## config.mk

```make
export PLATFORM = asap7
export DESIGN_NAME = dl_reset_ctrl
export DESIGN_NICKNAME = d
export VERILOG_FILES = /design/src/rtl/dl_reset_ctrl_pkg.sv /design/src/rtl/dl_reset_ctrl_tracker.sv /design/src/rtl/dl_reset_ctrl.sv
export SDC_FILE = /design/constraint.sdc
export NUM_CORES = 1
export LEC_CHECK = 0
export ABC_AREA = 1
export BUFFER_PORTS_ARGS = -buffer_cell BUFx4_ASAP7_75t_R
export CAP_MARGIN = 20
export CORE_AREA = 1.5 1.5 6.9 7.1
export CORNER = BC
export DETAILED_ROUTE_END_ITERATION = 10
export DIE_AREA = 0 0 8.4 8.6
export PLACE_DENSITY = 0.78
export SLEW_MARGIN = 20
export SYNTH_ARGS = -nofsm -noshare
export SYNTH_HDL_FRONTEND = slang
export SYNTH_SLANG_ARGS = --single-unit
```

## constraint.sdc

```tcl
# times in ps, capacitances in fF
create_clock -name clk_sys -period 187 [get_ports clk_sys]
set_input_delay 37.4 -clock clk_sys [delete_from_list [all_inputs] [get_ports clk_sys]]
set_output_delay 37.4 -clock clk_sys [all_outputs]
set_load 1 [all_outputs]
```

## src/rtl/dl_reset_ctrl_pkg.sv

```systemverilog
// Shared reset-controller types: reset FSM state encoding and slot index width helper.
package dl_reset_ctrl_pkg;

    typedef enum logic {
        S_HOLD = 1'b0,
        S_RUN  = 1'b1
    } rst_state_t;

    // A single slot still needs a one-bit index.
    function automatic int slot_w(input int n);
        return (n > 1) ? $clog2(n) : 1;
    endfunction

endpackage

```

## src/rtl/dl_reset_ctrl_tracker.sv

```systemverilog
// Download tracker: edge detect, slot latch, byte count, loaded flags, optional watchdog.
// Latency: flags and dl_done update on the edge that first samples dl_active low; no backpressure.
module dl_tracker
    import dl_reset_ctrl_pkg::*;
#(
    parameter int NSLOTS      = 4,
    parameter int IDX_W       = 8,
    parameter int MIN_BYTES   = 1,
    parameter int WDOG_CYCLES = 1 << 20
) (
    input  logic                      clk_sys,
    input  logic                      res_n,
    input  logic                      dl_active,
    input  logic [IDX_W-1:0]          dl_index,
    input  logic                      dl_wr,
    input  logic [NSLOTS-1:0]         unload_req,
    output logic [NSLOTS-1:0]         loaded,
    output logic                      dl_busy,
    output logic [slot_w(NSLOTS)-1:0] cur_slot,
    output logic                      dl_done,
    output logic [slot_w(NSLOTS)-1:0] dl_done_slot,
    output logic                      dl_abort
);

    localparam int SLOT_W = slot_w(NSLOTS);
    localparam int CNT_W  = (MIN_BYTES > 0) ? $clog2(MIN_BYTES + 1) : 1;
    localparam logic [CNT_W-1:0] CNT_MIN = CNT_W'(MIN_BYTES);
    localparam logic [CNT_W-1:0] CNT_MAX = '1;
    localparam logic [IDX_W:0]   IDX_LIM = (IDX_W + 1)'(NSLOTS);

    logic              active_q;
    logic              rise;
    logic              fall;
    logic              in_range;
    logic              enough;
    logic              wdog_fire;
    logic [CNT_W-1:0]  byte_cnt;
    logic [NSLOTS-1:0] loaded_n;

    assign rise     = dl_active & ~active_q;
    assign fall     = ~dl_active & active_q;
    assign in_range = {1'b0, dl_index} < IDX_LIM;
    assign enough   = byte_cnt >= CNT_MIN;

`ifdef DLRC_WATCHDOG_EN
    localparam int WD_W = $clog2(WDOG_CYCLES + 1);
    localparam logic [WD_W-1:0] WD_LAST = WD_W'(WDOG_CYCLES - 1);

    logic [WD_W-1:0] idle_cnt;

    assign wdog_fire = dl_busy & ~dl_wr & ~fall & (idle_cnt == WD_LAST);

    always_ff @(posedge clk_sys or negedge res_n) begin
        if (!res_n) begin
            idle_cnt <= '0;
        end else if (rise || dl_wr || !dl_busy) begin
            idle_cnt <= '0;
        end else begin
            idle_cnt <= idle_cnt + 1'b1;
        end
    end
`else
    // Constant false for any legal limit; the limit only matters with the watchdog built in.
    assign wdog_fire = (WDOG_CYCLES < 0);
`endif

    // Unload requests are applied last so they win over a same-edge completion.
    always_comb begin
        loaded_n = loaded;
        if (rise && in_range) begin
            loaded_n[dl_index[SLOT_W-1:0]] = 1'b0;
        end
        if (fall && dl_busy && enough) begin
            loaded_n[cur_slot] = 1'b1;
        end
        loaded_n = loaded_n & ~unload_req;
    end

    // active_q resets high so a download already running at reset release is never tracked.
    always_ff @(posedge clk_sys or negedge res_n) begin
        if (!res_n) begin
            active_q     <= 1'b1;
            loaded       <= '0;
            dl_busy      <= 1'b0;
            cur_slot     <= '0;
            byte_cnt     <= '0;
            dl_done      <= 1'b0;
            dl_done_slot <= '0;
            dl_abort     <= 1'b0;
        end else begin
            active_q <= dl_active;
            loaded   <= loaded_n;
            dl_done  <= 1'b0;
            dl_abort <= wdog_fire;
            if (rise && in_range) begin
                cur_slot <= dl_index[SLOT_W-1:0];
                byte_cnt <= '0;
                dl_busy  <= 1'b1;
            end else if (fall && dl_busy) begin
                dl_busy <= 1'b0;
                if (enough) begin
                    dl_done      <= 1'b1;
                    dl_done_slot <= cur_slot;
                end
            end else if (wdog_fire) begin
                dl_busy <= 1'b0;
            end else if (dl_busy && dl_wr && (byte_cnt != CNT_MAX)) begin
                byte_cnt <= byte_cnt + 1'b1;
            end
        end
    end

endmodule

```

## src/rtl/dl_reset_ctrl.sv

```systemverilog
// Multi-slot download tracking plus stretched core reset; core_reset falls RST_HOLD cycles after the last cause.
// No backpressure; optional download watchdog under DLRC_WATCHDOG_EN.
module dl_reset_ctrl
    import dl_reset_ctrl_pkg::*;
#(
    parameter int                NSLOTS      = 4,
    parameter int                IDX_W       = 8,
    parameter logic [NSLOTS-1:0] REQ_MASK    = NSLOTS'(1),
    parameter logic [NSLOTS-1:0] HOLD_MASK   = NSLOTS'(1),
    parameter int                RST_HOLD    = 16,
    parameter int                MIN_BYTES   = 1,
    parameter int                WDOG_CYCLES = 1 << 20
) (
    input  logic                      clk_sys,
    input  logic                      res_n,
    input  logic                      dl_active,
    input  logic [IDX_W-1:0]          dl_index,
    input  logic                      dl_wr,
    input  logic                      rst_req,
    input  logic [NSLOTS-1:0]         unload_req,
    output logic [NSLOTS-1:0]         loaded,
    output logic                      core_reset,
    output logic                      dl_busy,
    output logic                      dl_done,
    output logic [slot_w(NSLOTS)-1:0] dl_done_slot,
    output logic                      dl_abort
);

    localparam int HC_W = $clog2(RST_HOLD);
    localparam logic [HC_W-1:0] HC_LAST = HC_W'(RST_HOLD - 1);

    rst_state_t                state;
    rst_state_t                state_n;
    logic [HC_W-1:0]           hold_cnt;
    logic [HC_W-1:0]           hold_cnt_n;
    logic [slot_w(NSLOTS)-1:0] cur_slot;
    logic                      cause;

    dl_tracker #(
        .NSLOTS      (NSLOTS),
        .IDX_W       (IDX_W),
        .MIN_BYTES   (MIN_BYTES),
        .WDOG_CYCLES (WDOG_CYCLES)
    ) u_tracker (
        .clk_sys      (clk_sys),
        .res_n        (res_n),
        .dl_active    (dl_active),
        .dl_index     (dl_index),
        .dl_wr        (dl_wr),
        .unload_req   (unload_req),
        .loaded       (loaded),
        .dl_busy      (dl_busy),
        .cur_slot     (cur_slot),
        .dl_done      (dl_done),
        .dl_done_slot (dl_done_slot),
        .dl_abort     (dl_abort)
    );

    assign cause = rst_req
                 | (|unload_req)
                 | ((loaded & REQ_MASK) != REQ_MASK)
                 | (dl_busy & HOLD_MASK[cur_slot]);

    always_comb begin
        state_n    = state;
        hold_cnt_n = hold_cnt;
        case (state)
            S_HOLD: begin
                if (cause) begin
                    hold_cnt_n = '0;
                end else if (hold_cnt == HC_LAST) begin
                    state_n = S_RUN;
                end else begin
                    hold_cnt_n = hold_cnt + 1'b1;
                end
            end
            S_RUN: begin
                if (cause) begin
                    state_n    = S_HOLD;
                    hold_cnt_n = '0;
                end
            end
            default: begin
                state_n    = S_HOLD;
                hold_cnt_n = '0;
            end
        endcase
    end

    always_ff @(posedge clk_sys or negedge res_n) begin
        if (!res_n) begin
            state      <= S_HOLD;
            hold_cnt   <= '0;
            core_reset <= 1'b1;
        end else begin
            state      <= state_n;
            hold_cnt   <= hold_cnt_n;
            core_reset <= (state_n == S_HOLD);
        end
    end

endmodule
```

# Word-level counts from Yosys, hierarchy flattened
# Index checks and enable logic that the tools add are counted.
[classes]
magnitude_cmp = 6
muxes = 24
eq_ne = 4
n_addsub = 2
reduce_logical = 13
bitwise_logic = 18
[op_table]
columns = ["op", "n"]
rows = [
  ["$mux 4", 5],
  ["$mux 1", 14],
  ["$and 4x4->4", 2],
  ["$lt 8x3->1 const B", 1],
  ["$not 4->4", 2],
  ["$pmux 4 s2", 1],
  ["$logic_and 1x1->1", 7],
  ["$not 1->1", 7],
  ["$lt 2x3->1 const B", 2],
  ["$add 4x1->4 const B", 1],
  ["$demux 1 s2", 2],
  ["$eq 4x4->1 const B", 1],
  ["$ge 2x1->1 const B", 2],
  ["$ne 2x1->1 const B", 2],
  ["$or 4x4->4", 1],
  ["$reduce_and 2->1", 2],
  ["$reduce_bool 2->1", 2],
  ["$reduce_or 4->1", 1],
  ["$and 1x1->1", 3],
  ["$ne 3x3->1 const B", 1],
  ["$or 1x1->1", 3],
  ["$reduce_and 3->1", 1],
  ["$bmux 1 s2", 1],
  ["$pmux 1 s2", 1],
  ["2 further kinds", 2],
]
[totals]
word_cells = 77
reg_bits = 18
out_inout_bits = 10
in_bits = 17

# Logic depth before layout (Yosys ltp)
# Gate-level depths: netlist (run 1).
[logic_depth]
depth_word = 10
mapped_depth = 6
mapped_depth_nobuf = 6

# Hierarchy
# Synthesis (run 1) repeated with hierarchy kept, for this count alone.
[hier_totals]
cells_unflattened = 117
hier_area_um2 = 15.819
[by_module_without_submodules]
columns = ["module", "instances", "seq_area_each_um2", "cells_per_inst", "area_each_um2"]
rows = [
  ["dl_tracker", 1, 4.549, 69, 9.579],
  ["dl_reset_ctrl", 1, 2.274, 48, 6.240],
]

# Worst setup path before layout (run 1)
# No wires, ideal clock.
[synth_timing]
kind = "reg-to-reg"
from = "register u_tracker.active_q"
to = "register u_tracker.cur_slot[0]"
path_slack_ps = 50.6
path_buffers = 0
t_arrival_ps = 121.7
path_stages_with_launch = 5
cell_sequence = "DFFASRHQNx1 NAND2x1 NOR2x1 NAND2x2 AO21x2"
[synth_via]
elab_chain_len = 3
[synth_lines]
columns = ["item", "line", "source"]
rows = [
  ["start: declaration", "dl_reset_ctrl_tracker.sv:31", "logic active_q;"],
  ["start signal: assignment", "dl_reset_ctrl_tracker.sv:91", "active_q <= dl_active;"],
  ["$not 1->1", "dl_reset_ctrl_tracker.sv:40", "assign rise = dl_active & ~active_q;"],
  ["$and 1x1->1", "dl_reset_ctrl_tracker.sv:40", ""],
  ["$logic_and 1x1->1", "dl_reset_ctrl_tracker.sv:95", "if (rise && in_range) begin"],
  ["end signal: assignment", "dl_reset_ctrl_tracker.sv:96", "cur_slot <= dl_index[SLOT_W-1:0];"],
  ["end: declaration", "dl_reset_ctrl_tracker.sv:19", "output logic [slot_w(NSLOTS)-1:0] cur_slot,"],
]
# Every way passes these cells.
# A chain may end at the register's enable or synchronous reset.

# Worst setup path in the final report (run 1)
[layout_timing]
from = "register u_tracker.dl_busy"
to = "output port dl_busy"
[layout_lines]
columns = ["item", "line", "source"]
rows = [
  ["start: declaration", "dl_reset_ctrl_tracker.sv:18", "output logic dl_busy,"],
  ["start signal: assignment", "dl_reset_ctrl_tracker.sv:84", "dl_busy <= 1'b0;"],
  ["start signal: assignment", "dl_reset_ctrl_tracker.sv:98", "dl_busy <= 1'b1;"],
  ["start signal: assignment", "dl_reset_ctrl_tracker.sv:100", "dl_busy <= 1'b0;"],
  ["end: declaration", "dl_reset_ctrl.sv:23", "output logic dl_busy,"],
]
# No word-level cell between the ends.

==> results of run 1 <==
-- sequential cells by signal, summed over array words and instances (netlist names) --
name and flops:
hold_cnt 4, u_tracker.loaded 4, u_tracker.cur_slot 2, u_tracker.dl_done_slot 2
core_reset 1, state 1, u_tracker.active_q 1, u_tracker.byte_cnt 1
u_tracker.dl_busy 1, u_tracker.dl_done 1
-- routing by layer --
metal,GRT usage (%),wire (µm),up-vias,share of wire (%)
M1,-,-,391,-
M2,7.612,72,499,29
M3,9.733,131,59,53
M4,1.457,17,28,6.9
M5,2.790,26,0,11
M6,0,0,0,0
M7,0,0,-,0
-- final timing paths --
kind	start	to	slack (ps)	cells after the start
setup / recovery	u_tracker.dl_busy	dl_busy	24	2
hold / removal	res_n	u_tracker.loaded[2]	5	1
setup reg to reg	u_tracker.active_q	u_tracker.loaded[3]	41	5
hold reg to reg	u_tracker.dl_done_slot[0]	u_tracker.dl_done_slot[0]	40	1
max in group asynchronous	res_n	u_tracker.active_q	155	1
min in group clk_sys	dl_active	u_tracker.active_q	9	1
-- through the flow --
stage	instance area, µm²	util (%)	worst slack (ps)	std cells
4_1_cts	19.54	67.68	22.60	193
5_1_grt	19.54	67.68	19.30	193
2_1_floorplan	15.59	-	50.57	126
6_report	19.54	67.68	24.16	193
3_3_place_gp	19.14	66.31	45.47	189
3_5_place_dp	19.14	66.31	43.92	189
-- logic make-up (layout without fill, tap and decap cells) --
logic type             Yosys count  in the layout
DFF                             18             18
and+or+nand+nor                 36             36
other                            2             19
AOI/OAI and AO/OA               22             22
buffers and inverters           31             58
-- power breakdown --
part           internal, mW  switching [mW]
Combinational        0.0219          0.0255
Clock                0.0457          0.0444
Sequential           0.0982         0.00510
Total                 0.166          0.0751
-- cell usage after synthesis (all sizes together) --
master / number / area (µm²)
INV: 29 / 1.327
DFFASRHQN: 18 / 6.823
NAND2: 16 / 1.516
NOR2: 16 / 1.516
OAI21: 9 / 1.050
AOI21: 4 / 0.4666
AO21: 3 / 0.2916
NAND3: 3 / 0.6124
AOI211: 2 / 0.3499
BUF: 2 / 0.1604
OA21: 2 / 0.2041
AND3: 1 / 0.08748
AO31: 1 / 0.2333
OA211: 1 / 0.1166
TIEHI: 1 / 0.04374
TIELO: 1 / 0.04374
-- layout make-up --
class                           count  area share (%)
Clock buffer                        4           2.015
Multi-Input combinational cell     58           32.99
Sequential cell                    18           34.93
Inverter                           29           6.791
Timing Repair Buffer               25           13.06
Tie cell                           19           4.254
Tap cell                           40           5.970
-- worst reg2reg max path, stage delays in order (launching register included) --
cell,delay (ps)
DFFASRHQNx1,55
NAND2x1,17
NOR2x1,14
NAND2x2,24
OAI21x1,13
AOI21x1,10
==> results.cfg, run 1 <==
[outcome]
status = finished, final reports clean

[route]
routed_wl_um = 247
vias = 977
drtIter0Drc = 9
drc_errors = 0
viasPerCell = 5.062
wl_per_cell_um = 1.280
ant_nets = 0
drtPass1Iterations = 4

[yosys]
synth_compound_area_share_pct = 18.27
avgSynthCellArea_um2 = 0.1362
synth_comb_area_leader = simple AND/OR/NAND/NOR gates
ys_seq_elements = 18
synthSimpleGateAreaFrac_pct = 25.15
synthAdderAreaFrac_pct = 0
synth_area_um2 = 14.84
synth.yosys.warnings = 1
ys_seq_area_share_pct = 45.97
synthDistinctLibCells = 23
synth_xor_area_share_pct = 0
synthCells = 109

[sta]
worst_pin_slew_ps = 45.67
fmax_mhz = 6141
fin_tns_setup_ps = 0
min_period_ps = 162.8
skew_ps = 2.304
slew_headroom_pct = 85.73
finalHoldViolations = 0
rsz0062_at_grt = no
period_share_pct = 87.08
holdWs_ps = 4.853
setup_viol = 0
slew_viol_final = 0

[power]
power_mw = 0.2409
powerDensity_nw_per_um2 = 12330
p_leak_nw = 9.310
irDropWorstVdd_mv = 5.506

[floorplanning]
die_w_um = 8.400
core_area_um2 = 28.87
start_util_pct = 51.41
die_h_um = 8.600
io-pin-count = 27
rows = 20
dieArea_um2 = 72.24

[critical_path]
critPathBufInv = 2
worstSetupStartpointType = register
arrival_ps = 125
critical_path_required_ps = 150
crit_chain = INVx4 -> BUFx4
critPathMaxStageDelay_ps = 60
crit_family = flip-flops
worstSetupEndpointType = primary output
worst-setup-path-type = reg -> out
path_max_fanout = 3
cp_slowest_cell = DFFASRHQNx1

[clock_tree]
postCtsHoldBufs = 0
insertion_delay_ps = 33
cts_setup_buffers = 0
cts.path.max_buffers = 2
cts_made_buffers = 3
ctsHtreeMaxLevel = 1
cts.sinks = 18
cts_tree = built
clockRootBuffer = BUFx2
clkTransAtPathRegs_ps = 22
cts_resized = 0

[worst_hold_path]
hold_path.class = in -> async

[job]
maxCapViolCount = 0

[place]
dp_hpwl_um = 217.2
routabilityCongestion = 0.4898
port_buffers = 25

[layout]
layout.nets = 171
layout_commonest_cell = INVx1
syn_to_final_growth_pct = 31.63
antennaDiodeCount = 0
num-fill-cells = 164
multi_input_area_um2 = 6.444
drive_gt1_share_pct = 27.45
ff_latch_area_um2 = 6.823
final_cell_mix = INVx1, BUFx4, DFFASRHQNx1, TIEHIx1

[global_route]
grt_pass1_vias = 1030
grt_pass1_wl_um = 420
gr-total-overflow = 0
track_usage_pct = 4.457
grt_max_degree = 19
No activity file was read; power rests on OpenSTA's default activity.
==> run 2: changes to the inputs <==
Settings changed: ABC_AREA 1 to not set, CORE_AREA 1.5 1.5 6.9 7.1 to 1.5 1.5 6.6 6.8, DIE_AREA 0 0 8.4 8.6 to 0 0 8.1 8.3.
==> run 2 against run 1 <==
Sequential cell count did not move. First-iteration DRC count rose by 100%. Count of clock-buffer cells in the layout did not move. Design area fell by 9.0%. Sequential share of layout area rose by 3.5 points. Sequential power rose by 8%. Maximum frequency rose by 1.2%. Global-route usage barely moved. Clock power rose by 1%. Largest power group unchanged.
==> results.cfg, run 2 <==
[critical_path]
worst-setup-path-type = reg -> reg
crit_chain = OR4x2 -> OR3x1 -> AOI21x1 -> OA21x2
critPathMaxStageDelay_ps = 51
arrival_ps = 182
path_max_fanout = 6
worstSetupStartpointType = register
worstSetupEndpointType = register
cp_slowest_cell = DFFASRHQNx1
critical_path_required_ps = 208

[worst_hold_path]
hold_path.class = in -> async

[floorplanning]
dieArea_um2 = 67.23
start_util_pct = 49.78
rows = 19
die_w_um = 8.100
die_h_um = 8.300
core_area_um2 = 26.04
io-pin-count = 27

[sta]
period_share_pct = 86.04
setup_viol = 0
min_period_ps = 160.9
slew_viol_final = 0
fmax_mhz = 6215
holdWs_ps = 2.970
fin_tns_setup_ps = 0
slew_headroom_pct = 87.59
finalHoldViolations = 0
worst_pin_slew_ps = 39.70
rsz0062_at_grt = no
skew_ps = 2.867

[outcome]
status = finished, final reports clean

[clock_tree]
ctsHtreeMaxLevel = 1
cts_setup_buffers = 0
postCtsHoldBufs = 0
cts_made_buffers = 3
clkTransAtPathRegs_ps = 24
insertion_delay_ps = 33
cts_resized = 0
clockRootBuffer = BUFx2
cts.path.max_buffers = 2
cts_tree = built
cts.sinks = 18

[yosys]
synth.yosys.warnings = 1
synth_most_common_cell = INVx1
netlist_top_cells_count = INVx1, DFFASRHQNx1, OR3x1, NOR2x1, OA21x2
synthDistinctLibCells = 26
ys_seq_area_share_pct = 52.64
synth_area_um2 = 12.96
avgSynthCellArea_um2 = 0.1440
netlist.area_leader.share_pct = 52.64
synthCells = 90
synth_top_area_cell = DFFASRHQNx1
async_reset_ff_share_pct = 100.0
ys_seq_elements = 18
synthTopCellsByArea = DFFASRHQNx1, INVx1, OR3x1
ys.flop_type = DFFASRHQNx1

[job]
maxCapViolCount = 0

[global_route]
grt_pass1_vias = 911
track_usage_pct = 4.436
grt_max_degree = 19
gr-total-overflow = 0
grt_pass1_wl_um = 397

[place]
dp_hpwl_um = 199.7
routabilityCongestion = 0.4898
port_buffers = 25
placed_cell_area_um2 = 17.38

[layout]
finish.utilization_pct = 68.25
syn_to_final_growth_pct = 37.12
num-fill-cells = 129
fin_area_um2 = 17.77
layout_commonest_cell = BUFx4
drive_gt1_share_pct = 38.24
reg.largest.list = hold_cnt: 4 flops, u_tracker.loaded: 4 flops
layout.nets = 154
antennaDiodeCount = 0
final_cell_mix = BUFx4, INVx1, DFFASRHQNx1, TIEHIx1, OR3x1
multi_input_area_um2 = 5.030
ff_latch_area_um2 = 6.823

[route]
ant_nets = 0
drtPass1Iterations = 2
vias = 908
drtIter0Drc = 18
wl_per_cell_um = 1.328
drc_errors = 0
viasPerCell = 5.218
routed_wl_um = 231

[power]
p_leak_nw = 8.745
irDropWorstVdd_mv = 6.303
powerDensity_nw_per_um2 = 14250
power_mw = 0.2533
-- run 2: cell types whose count changed after synthesis, sizes merged, moves of 3 or more --
cell   change
OAI21      -7
OR4        +5
NOR2      -11
NAND3      -3
OR3        +8
AND2       +4
NAND2     -13
OA21       +3
INV        -8
-- run 2: where the power goes --
part	total, mW	internal (mW)	switching, mW
combinational	0.0510	0.0279	0.0230
sequential	0.111	0.105	0.00569
clock	0.0914	0.0458	0.0456
total	0.253	0.179	0.0744
-- run 2: routing by layer --
layer	vias up	wire (µm)	global-route usage [%]	share of wire (%)
M7	-	0	0	0
M6	0	0	0	0
M2	490	84	9.022	36
M3	39	109	8.578	47
M1	364	-	-	-
M5	0	14	2.126	6.1
M4	15	22	2.102	9.5
-- run 2: final timing paths --
check	from	to	slack [ps]	cells past startpoint
max reg2reg	u_tracker.active_q	u_tracker.loaded[2]	26	4
min in group clk_sys	dl_active	u_tracker.active_q	9	1
max in group asynchronous	res_n	u_tracker.active_q	153	1
max	u_tracker.active_q	u_tracker.loaded[2]	26	4
min reg2reg	u_tracker.byte_cnt	u_tracker.byte_cnt	40	1
min	res_n	u_tracker.loaded[3]	3	1
-- run 2: layout make-up --
cell class | count | share of cell area (%)
repair buffers | 26 | 14.85
flip-flops and latches | 18 | 38.39
well taps | 38 | 6.235
inverters | 21 | 5.332
tie cells | 19 | 4.676
multi-input cells | 48 | 28.30
clock buffers | 4 | 2.215
-- run 2: through the flow --
stage                     cells  setup WS (ps)
after global routing        174          23.07
final                       174          26.11
after global placement      170          23.41
after CTS                   174          26.52
after detailed placement    170          22.72
after floorplan             107          28.52
-- run 2: cell families after synthesis --
group,share of synthesized area (%)
compound gates,13.39
flops,52.64
buf+inv,7.874
other cells,0.6749
xor+xnor,1.237
simple gates,24.18
-- run 2: worst max-delay path: cells and delay by family, from the launching register on --
kind	cells	cell delay [ps]
flip-flops	1	51
AND/OR/NAND/NOR	2	71
AO/OA/AOI/OAI	2	26
